[src/rtl/nack_token_sender.sv]
// Transmit end of the forward-token/Nack link.
// Stages payload tokens in a small FIFO and emits a counted burst downstream,
// halting on Nack and resuming only after Nack has stayed low long enough.

package nack_token_sender_pkg;
    // Forward token: valid, last-of-burst marker and payload
    typedef struct packed {
        logic       v;
        logic       r;
        logic [7:0] d;
    } FTk_t;

    // Back-prop token: only the Nack bit is meaningful
    typedef struct packed {
        logic n;
    } BTk_t;
endpackage

module nack_token_sender
    import nack_token_sender_pkg::*;
#(
    parameter int  DEPTH_STAGE = 4,
    parameter int  WIDTH_LEN   = 16,
    parameter int  RESUME_WAIT = 2,
    parameter type TYPE_FWRD   = FTk_t
) (
    input  logic                 clock,
    input  logic                 reset,
    input  logic                 I_Start,
    input  logic [WIDTH_LEN-1:0] I_Len,
    input  TYPE_FWRD             I_Data,
    input  logic                 I_Data_We,
    output logic                 O_Stage_Full,
    output TYPE_FWRD             O_FTk,
    input  BTk_t                 I_BTk,
    output logic                 O_Busy,
    output logic                 O_Done
);

    localparam int AW = $clog2(DEPTH_STAGE);

    typedef enum logic [1:0] {
        IDLE,
        SEND,
        HOLD,
        DONE
    } state_t;

    state_t               state;
    logic [WIDTH_LEN-1:0] rem;
    logic [1:0]           cnt;
    logic                 busy_q;
    logic                 done_q;

    TYPE_FWRD             mem [DEPTH_STAGE];
    logic [AW-1:0]        wr_ptr;
    logic [AW-1:0]        rd_ptr;
    logic [AW:0]          count;

    logic                 empty;
    logic                 full;
    logic                 issue;
    logic                 push;
    logic                 last;
    TYPE_FWRD             ftk;

    assign empty = (count == '0);
    assign full  = (count == (AW+1)'(DEPTH_STAGE));
    assign last  = (rem == WIDTH_LEN'(1));
    // A full FIFO still accepts a write when the head is popped in the same cycle
    assign push  = I_Data_We && (!full || issue);

    // Issue a token only in SEND with Nack low and something staged; Nack acts in the same cycle
    always_comb begin
        issue = 1'b0;
        ftk   = '0;
        if (state == SEND && !I_BTk.n && !empty) begin
            issue = 1'b1;
            ftk   = mem[rd_ptr];
            ftk.v = 1'b1;
            ftk.r = last;
        end
    end

    // Staging storage is not reset; pointers and count define which entries are live
    always_ff @(posedge clock) begin
        if (push) begin
            mem[wr_ptr] <= I_Data;
        end
    end

    // Staging FIFO pointers and occupancy; reset flushes any staged tokens
    always_ff @(posedge clock or posedge reset) begin
        if (reset) begin
            wr_ptr <= '0;
            rd_ptr <= '0;
            count  <= '0;
        end else begin
            if (push) begin
                wr_ptr <= wr_ptr + 1'b1;
            end
            if (issue) begin
                rd_ptr <= rd_ptr + 1'b1;
            end
            if (push && !issue) begin
                count <= count + 1'b1;
            end else if (!push && issue) begin
                count <= count - 1'b1;
            end
        end
    end

    // Burst control: length tracking, Nack hold with glitch filter, registered status flags
    always_ff @(posedge clock or posedge reset) begin
        if (reset) begin
            state  <= IDLE;
            rem    <= '0;
            cnt    <= '0;
            busy_q <= 1'b0;
            done_q <= 1'b0;
        end else begin
            case (state)
                IDLE: begin
                    done_q <= 1'b0;
                    if (I_Start) begin
                        if (I_Len != '0) begin
                            rem    <= I_Len;
                            state  <= SEND;
                            busy_q <= 1'b1;
                        end else begin
                            state  <= DONE;
                            done_q <= 1'b1;
                        end
                    end
                end
                SEND: begin
                    if (issue) begin
                        rem <= rem - 1'b1;
                    end
                    if (issue && last) begin
                        state  <= DONE;
                        busy_q <= 1'b0;
                        done_q <= 1'b1;
                    end else if (I_BTk.n) begin
                        state <= HOLD;
                        cnt   <= '0;
                    end
                end
                HOLD: begin
                    if (I_BTk.n) begin
                        cnt <= '0;
                    end else if (cnt == 2'(RESUME_WAIT - 1)) begin
                        cnt   <= '0;
                        state <= SEND;
                    end else begin
                        cnt <= cnt + 1'b1;
                    end
                end
                DONE: begin
                    done_q <= 1'b0;
                    state  <= IDLE;
                end
                default: begin
                    state  <= IDLE;
                    busy_q <= 1'b0;
                    done_q <= 1'b0;
                end
            endcase
        end
    end

    assign O_FTk        = ftk;
    assign O_Stage_Full = full;
    assign O_Busy       = busy_q;
    assign O_Done       = done_q;

endmodule
[config.mk]
export PLATFORM = asap7
export DESIGN_NAME = nack_token_sender
export DESIGN_NICKNAME = d
export VERILOG_FILES = /design/src/rtl/nack_token_sender.sv
export SDC_FILE = /design/constraint.sdc
export NUM_CORES = 1
export LEC_CHECK = 0
export BUFFER_PORTS_ARGS = -buffer_cell BUFx2_ASAP7_75t_R
export CORE_ASPECT_RATIO = 0.8
export CORE_UTILIZATION = 40
export CORNER = TC
export CTS_CLUSTER_DIAMETER = 15
export DETAILED_ROUTE_END_ITERATION = 8
export PLACE_DENSITY = 0.68
export RECOVER_POWER = 50
export SYNTH_ARGS = -nofsm -noshare
export SYNTH_HDL_FRONTEND = slang
export SYNTH_SLANG_ARGS = --single-unit
[constraint.sdc]
# times in ps, capacitances in fF
create_clock -name clock -period 664 [get_ports clock]
set_clock_uncertainty 20 [all_clocks]
set_input_delay 33.2 -clock clock [delete_from_list [all_inputs] [get_ports clock]]
set_output_delay 33.2 -clock clock [all_outputs]
set_load 0.5 [all_outputs]
==> results.tsv, run 1 <==
stage	metric	value	unit
placement	DP HPWL	749	um
clocking	clock sink count	61	
worst_hold_path	Hold Path Origin	I_BTk	
clocking	Clk Latency, worst-skew pair	62	ps
critical_path	Setup CP Type	flop to output pin	
worst_hold_path	Min-Delay Path Depth	4	
floorplanning	die area	182	um2
global_route	vias in the first global route	3813	
sta	Final Setup Violations	0	
sta	final hold vios	0	
clocking	CTS H-tree lvls	3	
power_and_ir_drop	Leak	43.2	nW
routing	DR pass1 iterations	4	
worst_hold_path	hold endpoint	cnt[0]	
routing	M4 WL	124	um
routing	drc violations	0	
logic_synthesis	synthesized flop and latch total	61	
placement	GP Congestion	0.552	
final_layout	layout cell share with drive strength beyond 1	32.1	%
logic_synthesis	Post-Syn Instances	398	
critical_path	worst-path fanout max	19	
routing	WL per Instance	1.98	um
critical_path	Worst path slowest cell	OR4x1	
critical_path	worst reg2reg path depth	6	
worst_hold_path	HP Class	input port to flop	
critical_path	Worst R2R Start	state[1]	
critical_path	Worst path max stage delay	97	ps
final_layout	Ant. Diodes	0	
floorplanning	Die Y	12.3	um
critical_path	r2r endpoint	rem[7]	
clocking	Reg clk slew, reported paths	22	ps
floorplanning	core area	128	um2
power_and_ir_drop	Peak VDD IR	2190	uV
floorplanning	I/O pin cnt	44	
logic_synthesis	Mean Syn Cell Area	0.132	um2
critical_path	CP required	611	ps
floorplanning	Die W	14.8	um
power_and_ir_drop	Cell Pwr Density	10700	nW/um2
sta	Final TNS setup	0	ps
routing	DRT iter0 DRCs	93	
logic_synthesis	Cell variety after synth	36	
final_layout	Synth-to-Final Area Change	16.2	%
final_layout	Final nets	521	
global_route	first-pass GRT wire length	1.83	mm
floorplanning	# rows	37	
clocking	CTS root buf	BUFx4	
routing	Max Used Layer	M5	
routing	WL M2	424	um
clocking	buffer count from post-CTS setup fixing	0	
clocking	post_cts resized	0	
global_route	largest net degree at the start of global routing	34	
sta	relative slew slack	17.2	%
global_route	total track usage	7.74	%
final_layout	Finished Layout Cells	569	
routing	total wire length	1.12	mm
critical_path	Worst Setup End Kind	output pin	
global_route	GR Overflow Total	0	
critical_path	CP Cell Sequence	INVx1 -> OR4x1 -> INVx1 -> AND4x1 -> BUFx2	
run_status	status	finished, final reports clean	
clocking	clk buf depth	2	
sta	maximum clock rate	2040	MHz
logic_synthesis	Syn Std Cell Area	52.7	um2
critical_path	Worst Setup Start Kind	flop	
critical_path	Largest delay share family, worst path	buffers and inverters	
routing	DR WL M3	527	um
critical_path	R2R Setup Slk	202	ps
job	number of max-cap violations	0	
critical_path	crit path DAT	436	ps
placement	post-placement cell count	518	
floorplanning	Starting Density	41.2	%
placement	port bufs	41	
logic_synthesis	Seq/Total Area, Yosys	38.6	%
clocking	CTS tree	done	
critical_path	worst path bufs/invs	3	
routing	Antenna Nets Post-Route	0	
routing	via/cell ratio	7.36	
sta	Tmin final	490	ps
critical_path	Top cell by count, worst path	INVx1	
logic_synthesis	yosys warns	1	
routing	DR vias	4185	
sta	RSZ-0062 raised after global routing	no	
sta	count of pins over their slew limit	0	
clocking	CTS buffer count	9	
sta	fin crit share	73.7	%
sta	measured slew at the worst slew-check pin	265	ps
## how the worst max path moves through the flow
stage | to | cells past startpoint | start | slack, ps
finish | O_FTk[8] | 5 | state[1] | 174
global placement | rem[7] | 6 | state[1] | 255
detailed placement | rem[6] | 6 | state[1] | 256
global route | O_FTk[8] | 5 | state[1] | 153
floorplan | rem[15] | 5 | rem[1] | 372
CTS | O_FTk[8] | 5 | state[1] | 221
## synth_stat cells, drive strengths merged
| master | n | area, um2 |
|---|---|---|
| DFFHQN | 32 | 9.33 |
| OA211 | 24 | 2.80 |
| XNOR2 | 6 | 0.977 |
| AND3 | 17 | 1.72 |
| OAI21 | 6 | 0.700 |
| OR5 | 1 | 0.117 |
| OR3 | 7 | 0.612 |
| NOR2 | 4 | 0.350 |
| AO32 | 14 | 1.66 |
| DFFASRHQN | 29 | 11.0 |
| NAND3 | 2 | 0.321 |
| INV | 51 | 2.30 |
| AO221 | 10 | 1.46 |
| OR4 | 6 | 0.612 |
| AO22 | 6 | 0.787 |
| NAND2 | 27 | 2.36 |
| AND2 | 14 | 1.28 |
| AO21 | 55 | 4.83 |
| OA21 | 14 | 1.43 |
| OAI22 | 1 | 0.146 |
| AOI22 | 1 | 0.146 |
| AND4 | 8 | 0.831 |
| AND5 | 2 | 0.583 |
| TIEHI | 1 | 0.0437 |
| AOI21 | 34 | 3.97 |
| BUF | 26 | 2.30 |
## report_power, final
| part | total, mW | switching, mW | leakage [nW] | internal (mW) |
|---|---|---|---|---|
| registers | 0.267 | 0.0673 | 12.5 | 0.200 |
| clock network | 0.0880 | 0.0413 | 2.29 | 0.0467 |
| logic | 0.301 | 0.151 | 28.5 | 0.149 |
| total | 0.656 | 0.260 | 43.2 | 0.396 |
## placed cells by master (no fill, tap or decap), types with 2 or more instances in the layout
cell	count
BUFx2	79
AO21x1	54
INVx1	51
AOI21x1	34
DFFHQNx1	32
DFFASRHQNx1	29
TIEHIx1	29
NAND2x1	27
OA211x2	24
AND3x1	16
OA21x2	14
AND2x2	13
AO32x1	12
AO221x1	10
BUFx4	9
OR3x1	7
AND4x1	7
OR4x1	6
AO22x1	6
OAI21x1	6
XNOR2x2	5
NOR2x1	4
INVx3	3
NAND3x1	2
AND5x2	2
AO32x2	2
BUFx3	2
## tightest hold or removal path: stages
cell and delay (ps):
BUFx2 13, BUFx2 24, AO21x1 23, AOI21x1 9
## cells by family (layout without fill, tap and decap cells)
kind of cell / count (synthesis) / after routing / synth area share, %
buf+inv: 77 / 146 / 8.75
compound gates: 165 / 165 / 34.0
other cells: 1 / 29 / 0.0831
flops: 61 / 61 / 38.6
simple gates: 88 / 88 / 16.7
xor+xnor: 6 / 6 / 1.85
## final cells by class
| cell class | count | area, um2 |
|---|---|---|
| Clock inverter | 3 | 0.219 |
| Tap cell | 74 | 2.16 |
| Clock buffer | 13 | 1.62 |
| Timing Repair Buffer | 79 | 5.79 |
| Sequential cell | 61 | 20.3 |
| Inverter | 51 | 2.23 |
| Multi-Input combinational cell | 259 | 27.6 |
| Tie cell | 29 | 1.27 |
| Fill cell | 664 | 66.7 |
## metal layers
layer  track usage [%]  up-vias
M2                18.2     2233
M6                   0        0
M5                3.28        0
M1                   -     1582
M7                   0        -
M3                14.7      313
M4                1.84       57
## through the flow
step | hold slack [ps] | setup slack, ps | cell area [um2] | utilization [%] | power [mW]
after global placement | 37.0 | 255 | 57.0 | 44.6 | 0.566
after CTS | 0.470 | 221 | 61.2 | 47.9 | 0.658
after floorplan | 21.4 | 372 | 53.9 | - | 0.544
after global routing | 1.89 | 153 | 61.2 | 47.9 | 0.683
final | 4.56 | 174 | 61.2 | 47.9 | 0.656
after detailed placement | 37.5 | 256 | 57.0 | 44.6 | 0.570
## flip-flops by register name (all words and copies together) (netlist names)
register and count:
rem 16, rd_ptr 2, wr_ptr 2, count 3, mem 32, state 2, O_Done 1, O_Busy 1
cnt 2
## timing repair
item | 4_1_cts | 5_1_grt
hold endpoints to repair | 49 | 2
endpoints found under the setup margin | 0 | 0
hold buffers | 33 | 2
(Power assumes the default switching activity.)
==> inputs of run 2 (changes only) <==
- clock period: 664 -> 470 ps (I/O delays scaled with it)
==> run 2 against run 1 <==
  * Worst hold slack got worse by 0.89 ps
  * Routed wire length increased by 3.7%
  * Clock power rose by 51%
  * Global-route usage is 0.26 points higher
  * Core utilization increased by 1.7 points
  * Sequential share of layout area decreased by 1.1 points
  * Worst setup slack got worse by 100 ps
  * Count of clock-buffer cells in the layout grew 1
==> results.tsv, run 2 (synthesis gave the netlist of run 1 again) <==
stage	metric	value	unit	change
placement	GP Congestion	0.543		-1.5%
power_and_ir_drop	Peak VDD IR	3110	uV	+42%
sta	Final TNS setup	0	ps	unchanged
global_route	first-pass GRT wire length	1.90	mm	+4.3%
worst_hold_path	Min-Delay Path Depth	4		unchanged
final_layout	max reg flops	32		unchanged
worst_hold_path	HP Class	input port to flop		
placement	port bufs	41		unchanged
clocking	clock sink count	61		unchanged
global_route	GR Overflow Total	0		unchanged
final_layout	Finished Layout Cells	596		+4.7%
critical_path	Worst Setup End Kind	flop		
placement	Post-DP Area	57.4	um2	+0.77%
critical_path	crit path DAT	428	ps	-8 ps
global_route	total track usage	7.99	%	+0.26 points
floorplanning	Starting Density	41.2	%	unchanged
clocking	post_cts resized	0		unchanged
global_route	largest net degree at the start of global routing	34		unchanged
final_layout	most frequent cells in the layout	BUFx2, AO21x1, INVx1		
critical_path	worst-path fanout max	19		unchanged
routing	WL M2	453	um	+6.8%
floorplanning	Die W	14.8	um	unchanged
worst_hold_path	Hold Path Origin	I_Len[11]		
placement	post-placement cell count	523		+0.97%
final_layout	Synth-to-Final Area Change	20.3	%	
critical_path	Worst Setup Start Kind	flop		
critical_path	CP Cell Sequence	INVx1 -> AND3x1 -> OA211x2 -> AND2x2 -> AO21x1 -> BUFx2		
routing	WL per Instance	1.96	um	-0.96%
routing	total wire length	1.17	mm	+3.7%
critical_path	Setup CP Type	flop to flop		
final_layout	Ant. Diodes	0		unchanged
critical_path	Worst R2R Start	state[0]		
floorplanning	die area	182	um2	unchanged
final_layout	commonest non-fill, non-tap cell in the layout	BUFx2		
job	number of max-cap violations	0		unchanged
placement	DP HPWL	762	um	+1.8%
final_layout	largest registers	mem x32, rem x16, count x3		
sta	relative slew slack	46.0	%	+29 points
routing	via/cell ratio	7.12		-3.2%
clocking	CTS tree	done		
floorplanning	core area	128	um2	unchanged
sta	RSZ-0062 raised after global routing	no		
sta	final hold vios	0		unchanged
run_status	status	finished, final reports clean		
global_route	vias in the first global route	4055		+6.3%
critical_path	Worst path max stage delay	76	ps	-21 ps
floorplanning	Die Y	12.3	um	unchanged
routing	DR pass1 iterations	6		+2
critical_path	CP required	501	ps	-110 ps
final_layout	Final nets	548		+5.2%
critical_path	worst reg2reg path depth	6		unchanged
routing	Max Used Layer	M5		
sta	measured slew at the worst slew-check pin	173	ps	-91.9 ps
critical_path	Worst path slowest cell	OA211x2		
worst_hold_path	hold endpoint	rem[11]		
power_and_ir_drop	Cell Pwr Density	15100	nW/um2	+41%
critical_path	R2R Setup Slk	73	ps	-129 ps
power_and_ir_drop	Leak	45.6	nW	+5.4%
sta	Final Setup Violations	0		unchanged
routing	M4 WL	102	um	-18%
routing	DR vias	4244		+1.4%
clocking	Clk Latency, worst-skew pair	62	ps	about the same
routing	DR WL M3	566	um	+7.4%
critical_path	worst path bufs/invs	2		-1
final_layout	layout cell share with drive strength beyond 1	35.8	%	+3.7 points
routing	drc violations	0		unchanged
clocking	CTS H-tree lvls	3		unchanged
sta	count of pins over their slew limit	0		unchanged
final_layout	Biggest register	mem		
sta	maximum clock rate	2520	MHz	
critical_path	r2r endpoint	mem[3][0]		
sta	fin crit share	84.5	%	
clocking	clk buf depth	2		unchanged
final_layout	Design Area, Final	63.4	um2	+3.6%
critical_path	Largest delay share family, worst path	simple AND/OR/NAND/NOR gates		
routing	DRT iter0 DRCs	120		+29%
clocking	Reg clk slew, reported paths	22	ps	about the same
floorplanning	I/O pin cnt	44		unchanged
final_layout	final core occ	49.6	%	+1.7 points
clocking	CTS root buf	BUFx4		
clocking	Post-CTS Hold Buffers	56		+70%
clocking	CTS buffer count	9		unchanged
sta	Tmin final	397	ps	
floorplanning	# rows	37		unchanged
clocking	buffer count from post-CTS setup fixing	0		unchanged
routing	Antenna Nets Post-Route	0		unchanged
==> run 2: changes by cell type in the layout (fill, tap and decap cells not counted), sizes merged <==
cell	before	now
BUF	92	120
INV	54	53
==> run 2: layout make-up <==
class	count	area (um2)
clock buffers	14	1.85
clock inverters	2	0.146
fillers	642	64.5
inverters	51	2.26
multi-input cells	259	27.6
flip-flops and latches	61	20.3
well taps	74	2.16
tie cells	29	1.27
repair buffers	106	7.79
==> run 2: power breakdown <==
group / leakage (nW) / internal, mW / total, mW / switching [mW]
combinational: 30.5 / 0.225 / 0.462 / 0.236
sequential: 12.5 / 0.282 / 0.362 / 0.0798
clock: 2.58 / 0.0756 / 0.133 / 0.0572
total: 45.6 / 0.583 / 0.957 / 0.373
==> run 2: tightest hold or removal path, delay by kind of cell <==
kind / cells / cell delay, ps
AO/OA/AOI/OAI: 2 / 44
buffers and inverters: 2 / 34
==> run 2: per-stage QoR <==
| stage | hold slack [ps] | worst slack [ps] | power, mW |
|---|---|---|---|
| final | 3.67 | 72.6 | 0.957 |
| after CTS | 0.0808 | 104 | 0.960 |
| after global placement | 33.6 | 129 | 0.804 |
| after floorplan | 11.7 | 178 | 0.768 |
| after detailed placement | 33.9 | 127 | 0.812 |
| after global routing | 0.285 | 58.7 | 0.993 |
==> run 2: how the worst max path moves through the flow <==
stage,startpoint,end,slack (ps),depth (start not counted)
floorplan,rem[1],rem[15],178,5
global placement,state[0],rem[7],129,6
detailed placement,state[0],rem[7],127,6
CTS,state[0],O_FTk[8],104,5
global route,state[0],mem[3][0],59,6
finish,state[0],mem[3][0],73,6
==> run 2: per-layer routing <==
| metal | GRT usage (%) | vias up |
|---|---|---|
| M7 | 0 | - |
| M6 | 0 | 0 |
| M5 | 2.89 | 0 |
| M4 | 1.99 | 43 |
| M3 | 15.5 | 249 |
| M2 | 18.7 | 2317 |
| M1 | - | 1635 |
==> inputs of run 3 (changes only) <==
- PLACE_DENSITY: 0.68 -> 0.7
- clock period: 470 -> 324 ps (I/O delays scaled with it)
==> run 3 against run 2 <==
  * Non-clock buffer count rose by 35
  * Sequential share of layout area fell by 1.5 points
  * Worst hold slack got worse by 0.47 ps
  * Cell count rose by 5.7%
  * Critical path depth rose by 2
  * Core utilization rose by 2.4 points
  * Total power rose by 49%
  * Count of clock-buffer cells in the layout rose by 1
  * Largest cell class unchanged
  * Highest routed layer unchanged
==> results.tsv, run 3 (synthesis gave the netlist of run 1 again) <==
stage	metric	value	unit	change
power_and_ir_drop	Leak	49.8	nW	+9.3%
sta	Final TNS setup	0	ps	unchanged
final_layout	final core occ	51.9	%	+2.4 points
power_and_ir_drop	Clk network pwr share	11.6	%	-2.3 points
run_status	status	finished, final reports clean		
critical_path	Worst Setup End Kind	flop		
routing	DR WL M3	587	um	+3.7%
global_route	vias in the first global route	4109		+1.3%
routing	drc violations	0		unchanged
clocking	CTS buffer count	9		unchanged
clocking	CTS H-tree lvls	3		unchanged
routing	WL M2	441	um	-2.6%
routing	DR vias	4470		+5.3%
routing	via/cell ratio	7.10		-0.36%
critical_path	worst-path fanout max	14		-5
floorplanning	core area	128	um2	unchanged
final_layout	layout cell share with drive strength beyond 1	40.1	%	+4.3 points
final_layout	max reg flops	32		unchanged
clocking	Reg clk slew, reported paths	20	ps	-2 ps
final_layout	Synth-to-Final Area Change	26.1	%	
power_and_ir_drop	Cell Pwr Density	21500	nW/um2	+42%
worst_hold_path	HP Class	input port to flop		
critical_path	CP required	354	ps	-147 ps
final_layout	Biggest register	mem		
global_route	GR Overflow Total	0		unchanged
sta	measured slew at the worst slew-check pin	136	ps	-37.2 ps
placement	GP Congestion	0.574		+5.7%
final_layout	largest registers	mem x32, rem x16, count x3		
sta	maximum clock rate	3180	MHz	+26%
sta	relative slew slack	57.6	%	+12 points
clocking	clock sink count	61		unchanged
power_and_ir_drop	sw frac	38.7	%	-0.36 points
global_route	first-pass GRT wire length	1.91	mm	+0.26%
critical_path	Setup CP Type	flop to flop		
power_and_ir_drop	NetSw	0.552	mW	+48%
clocking	CTS tree	done		
final_layout	commonest non-fill, non-tap cell in the layout	BUFx2		
final_layout	Ant. Diodes	0		unchanged
global_route	total track usage	8.10	%	+0.11 points
sta	Final Setup Violations	0		unchanged
floorplanning	# rows	37		unchanged
routing	DRT iter0 DRCs	70		-42%
sta	fin crit share	97.1	%	+13 points
floorplanning	Die W	14.8	um	unchanged
global_route	largest net degree at the start of global routing	34		unchanged
placement	DP HPWL	787	um	+3.2%
critical_path	Worst Setup Start Kind	flop		
floorplanning	Starting Density	41.2	%	unchanged
routing	WL per Instance	1.89	um	-3.5%
clocking	clk buf depth	2		unchanged
floorplanning	Die Y	12.3	um	unchanged
sta	count of pins over their slew limit	0		unchanged
floorplanning	I/O pin cnt	44		unchanged
power_and_ir_drop	cell internal pwr	0.875	mW	+50%
final_layout	Final nets	583		+6.4%
power_and_ir_drop	Peak VDD IR	5220	uV	+68%
final_layout	most frequent cells in the layout	BUFx2, AO21x1, INVx1		
power_and_ir_drop	Seq pwr share	35.7	%	-2.2 points
sta	RSZ-0062 raised after global routing	yes		
sta	final hold vios	0		unchanged
routing	Antenna Nets Post-Route	0		unchanged
clocking	CTS root buf	BUFx4		
power_and_ir_drop	Gate power share	52.7	%	+4.4 points
floorplanning	die area	182	um2	unchanged
clocking	Clk Latency, worst-skew pair	62	ps	about the same
sta	Tmin final	314	ps	-82.9 ps
critical_path	crit path DAT	344	ps	-84 ps
routing	total wire length	1.19	mm	+2.0%
job	number of max-cap violations	0		unchanged
routing	DR pass1 iterations	4		-2
routing	M4 WL	111	um	+8.8%
placement	port bufs	41		unchanged
==> run 3: cell types whose count changed in the layout (fill, tap and decap cells not counted), sizes merged <==
cell	previous run	this run
BUF	120	156
INV	53	51
==> run 3: final timing paths <==
path                           start         to  slack, ps  cells after the start
min in group asynchronous      reset     rem[8]         25                      6
hold reg to reg               O_Busy     O_Busy         36                      1
hold / removal             I_Len[14]    rem[14]          3                      4
max in group asynchronous      reset  wr_ptr[0]        222                      6
setup reg to reg            count[0]  mem[1][3]         10                      8
setup / recovery            count[0]  mem[1][3]         10                      8
==> run 3: repair_timing <==
item                                    4_1_cts  5_1_grt
gates resized for setup                       2        5
pin swaps                                     0        3
endpoints found under the hold margin        85        0
gates cloned                                  0        0
endpoints found under the setup margin        9        9
setup buffers                                 2        5
hold buffers                                 71        0
==> run 3: final cells by class <==
cell class / instances / area, um2
sequential: 61 / 20.3
timing repair buffer: 141 / 11.0
multi-input combinational: 259 / 27.7
inverter: 51 / 2.30
tie: 29 / 1.27
fill: 650 / 61.4
clock buffer: 15 / 1.65
tap: 74 / 2.16
==> run 3: metal layers <==
layer	share of wire (%)	global-route usage (%)	vias to the layer above
M7	0	0	-
M2	37	17.9	2425
M6	0	0	0
M4	9.3	2.46	57
M3	49	16.3	285
M5	4.0	2.89	0
M1	-	-	1703
==> run 3: worst max-delay path, cell delays in order (launching register included) <==
cell and delay [ps]:
DFFASRHQNx1 64, BUFx3 26, INVx1 14, OR3x1 41, OA211x2 47, BUFx6f 30, AOI21x1 16, AO21x1 18
BUFx2 18
==> run 3: metrics by stage <==
stage               setup WS (ps)  total power, mW  std cells  instance area, um2  hold WS (ps)
floorplan                    32.1             1.11        426                53.9          4.40
global placement             24.2             1.21        537                58.8          25.9
detailed placement           23.4             1.22        537                58.8          26.4
CTS                          1.14             1.42        625                65.9         0.784
global route               -0.902             1.48        630                66.4          1.63
finish                       9.54             1.43        630                66.4          3.20
==> run 3: power by group through the flow <==
| stage | registers (mW) | logic, mW | clock network, mW |
|---|---|---|---|
| after global routing | 0.518 | 0.786 | 0.175 |
| after global placement | 0.518 | 0.687 | 0 |
| after detailed placement | 0.521 | 0.696 | 0 |
| final | 0.510 | 0.752 | 0.166 |
| after floorplan | 0.516 | 0.598 | 0 |
| after CTS | 0.510 | 0.737 | 0.168 |
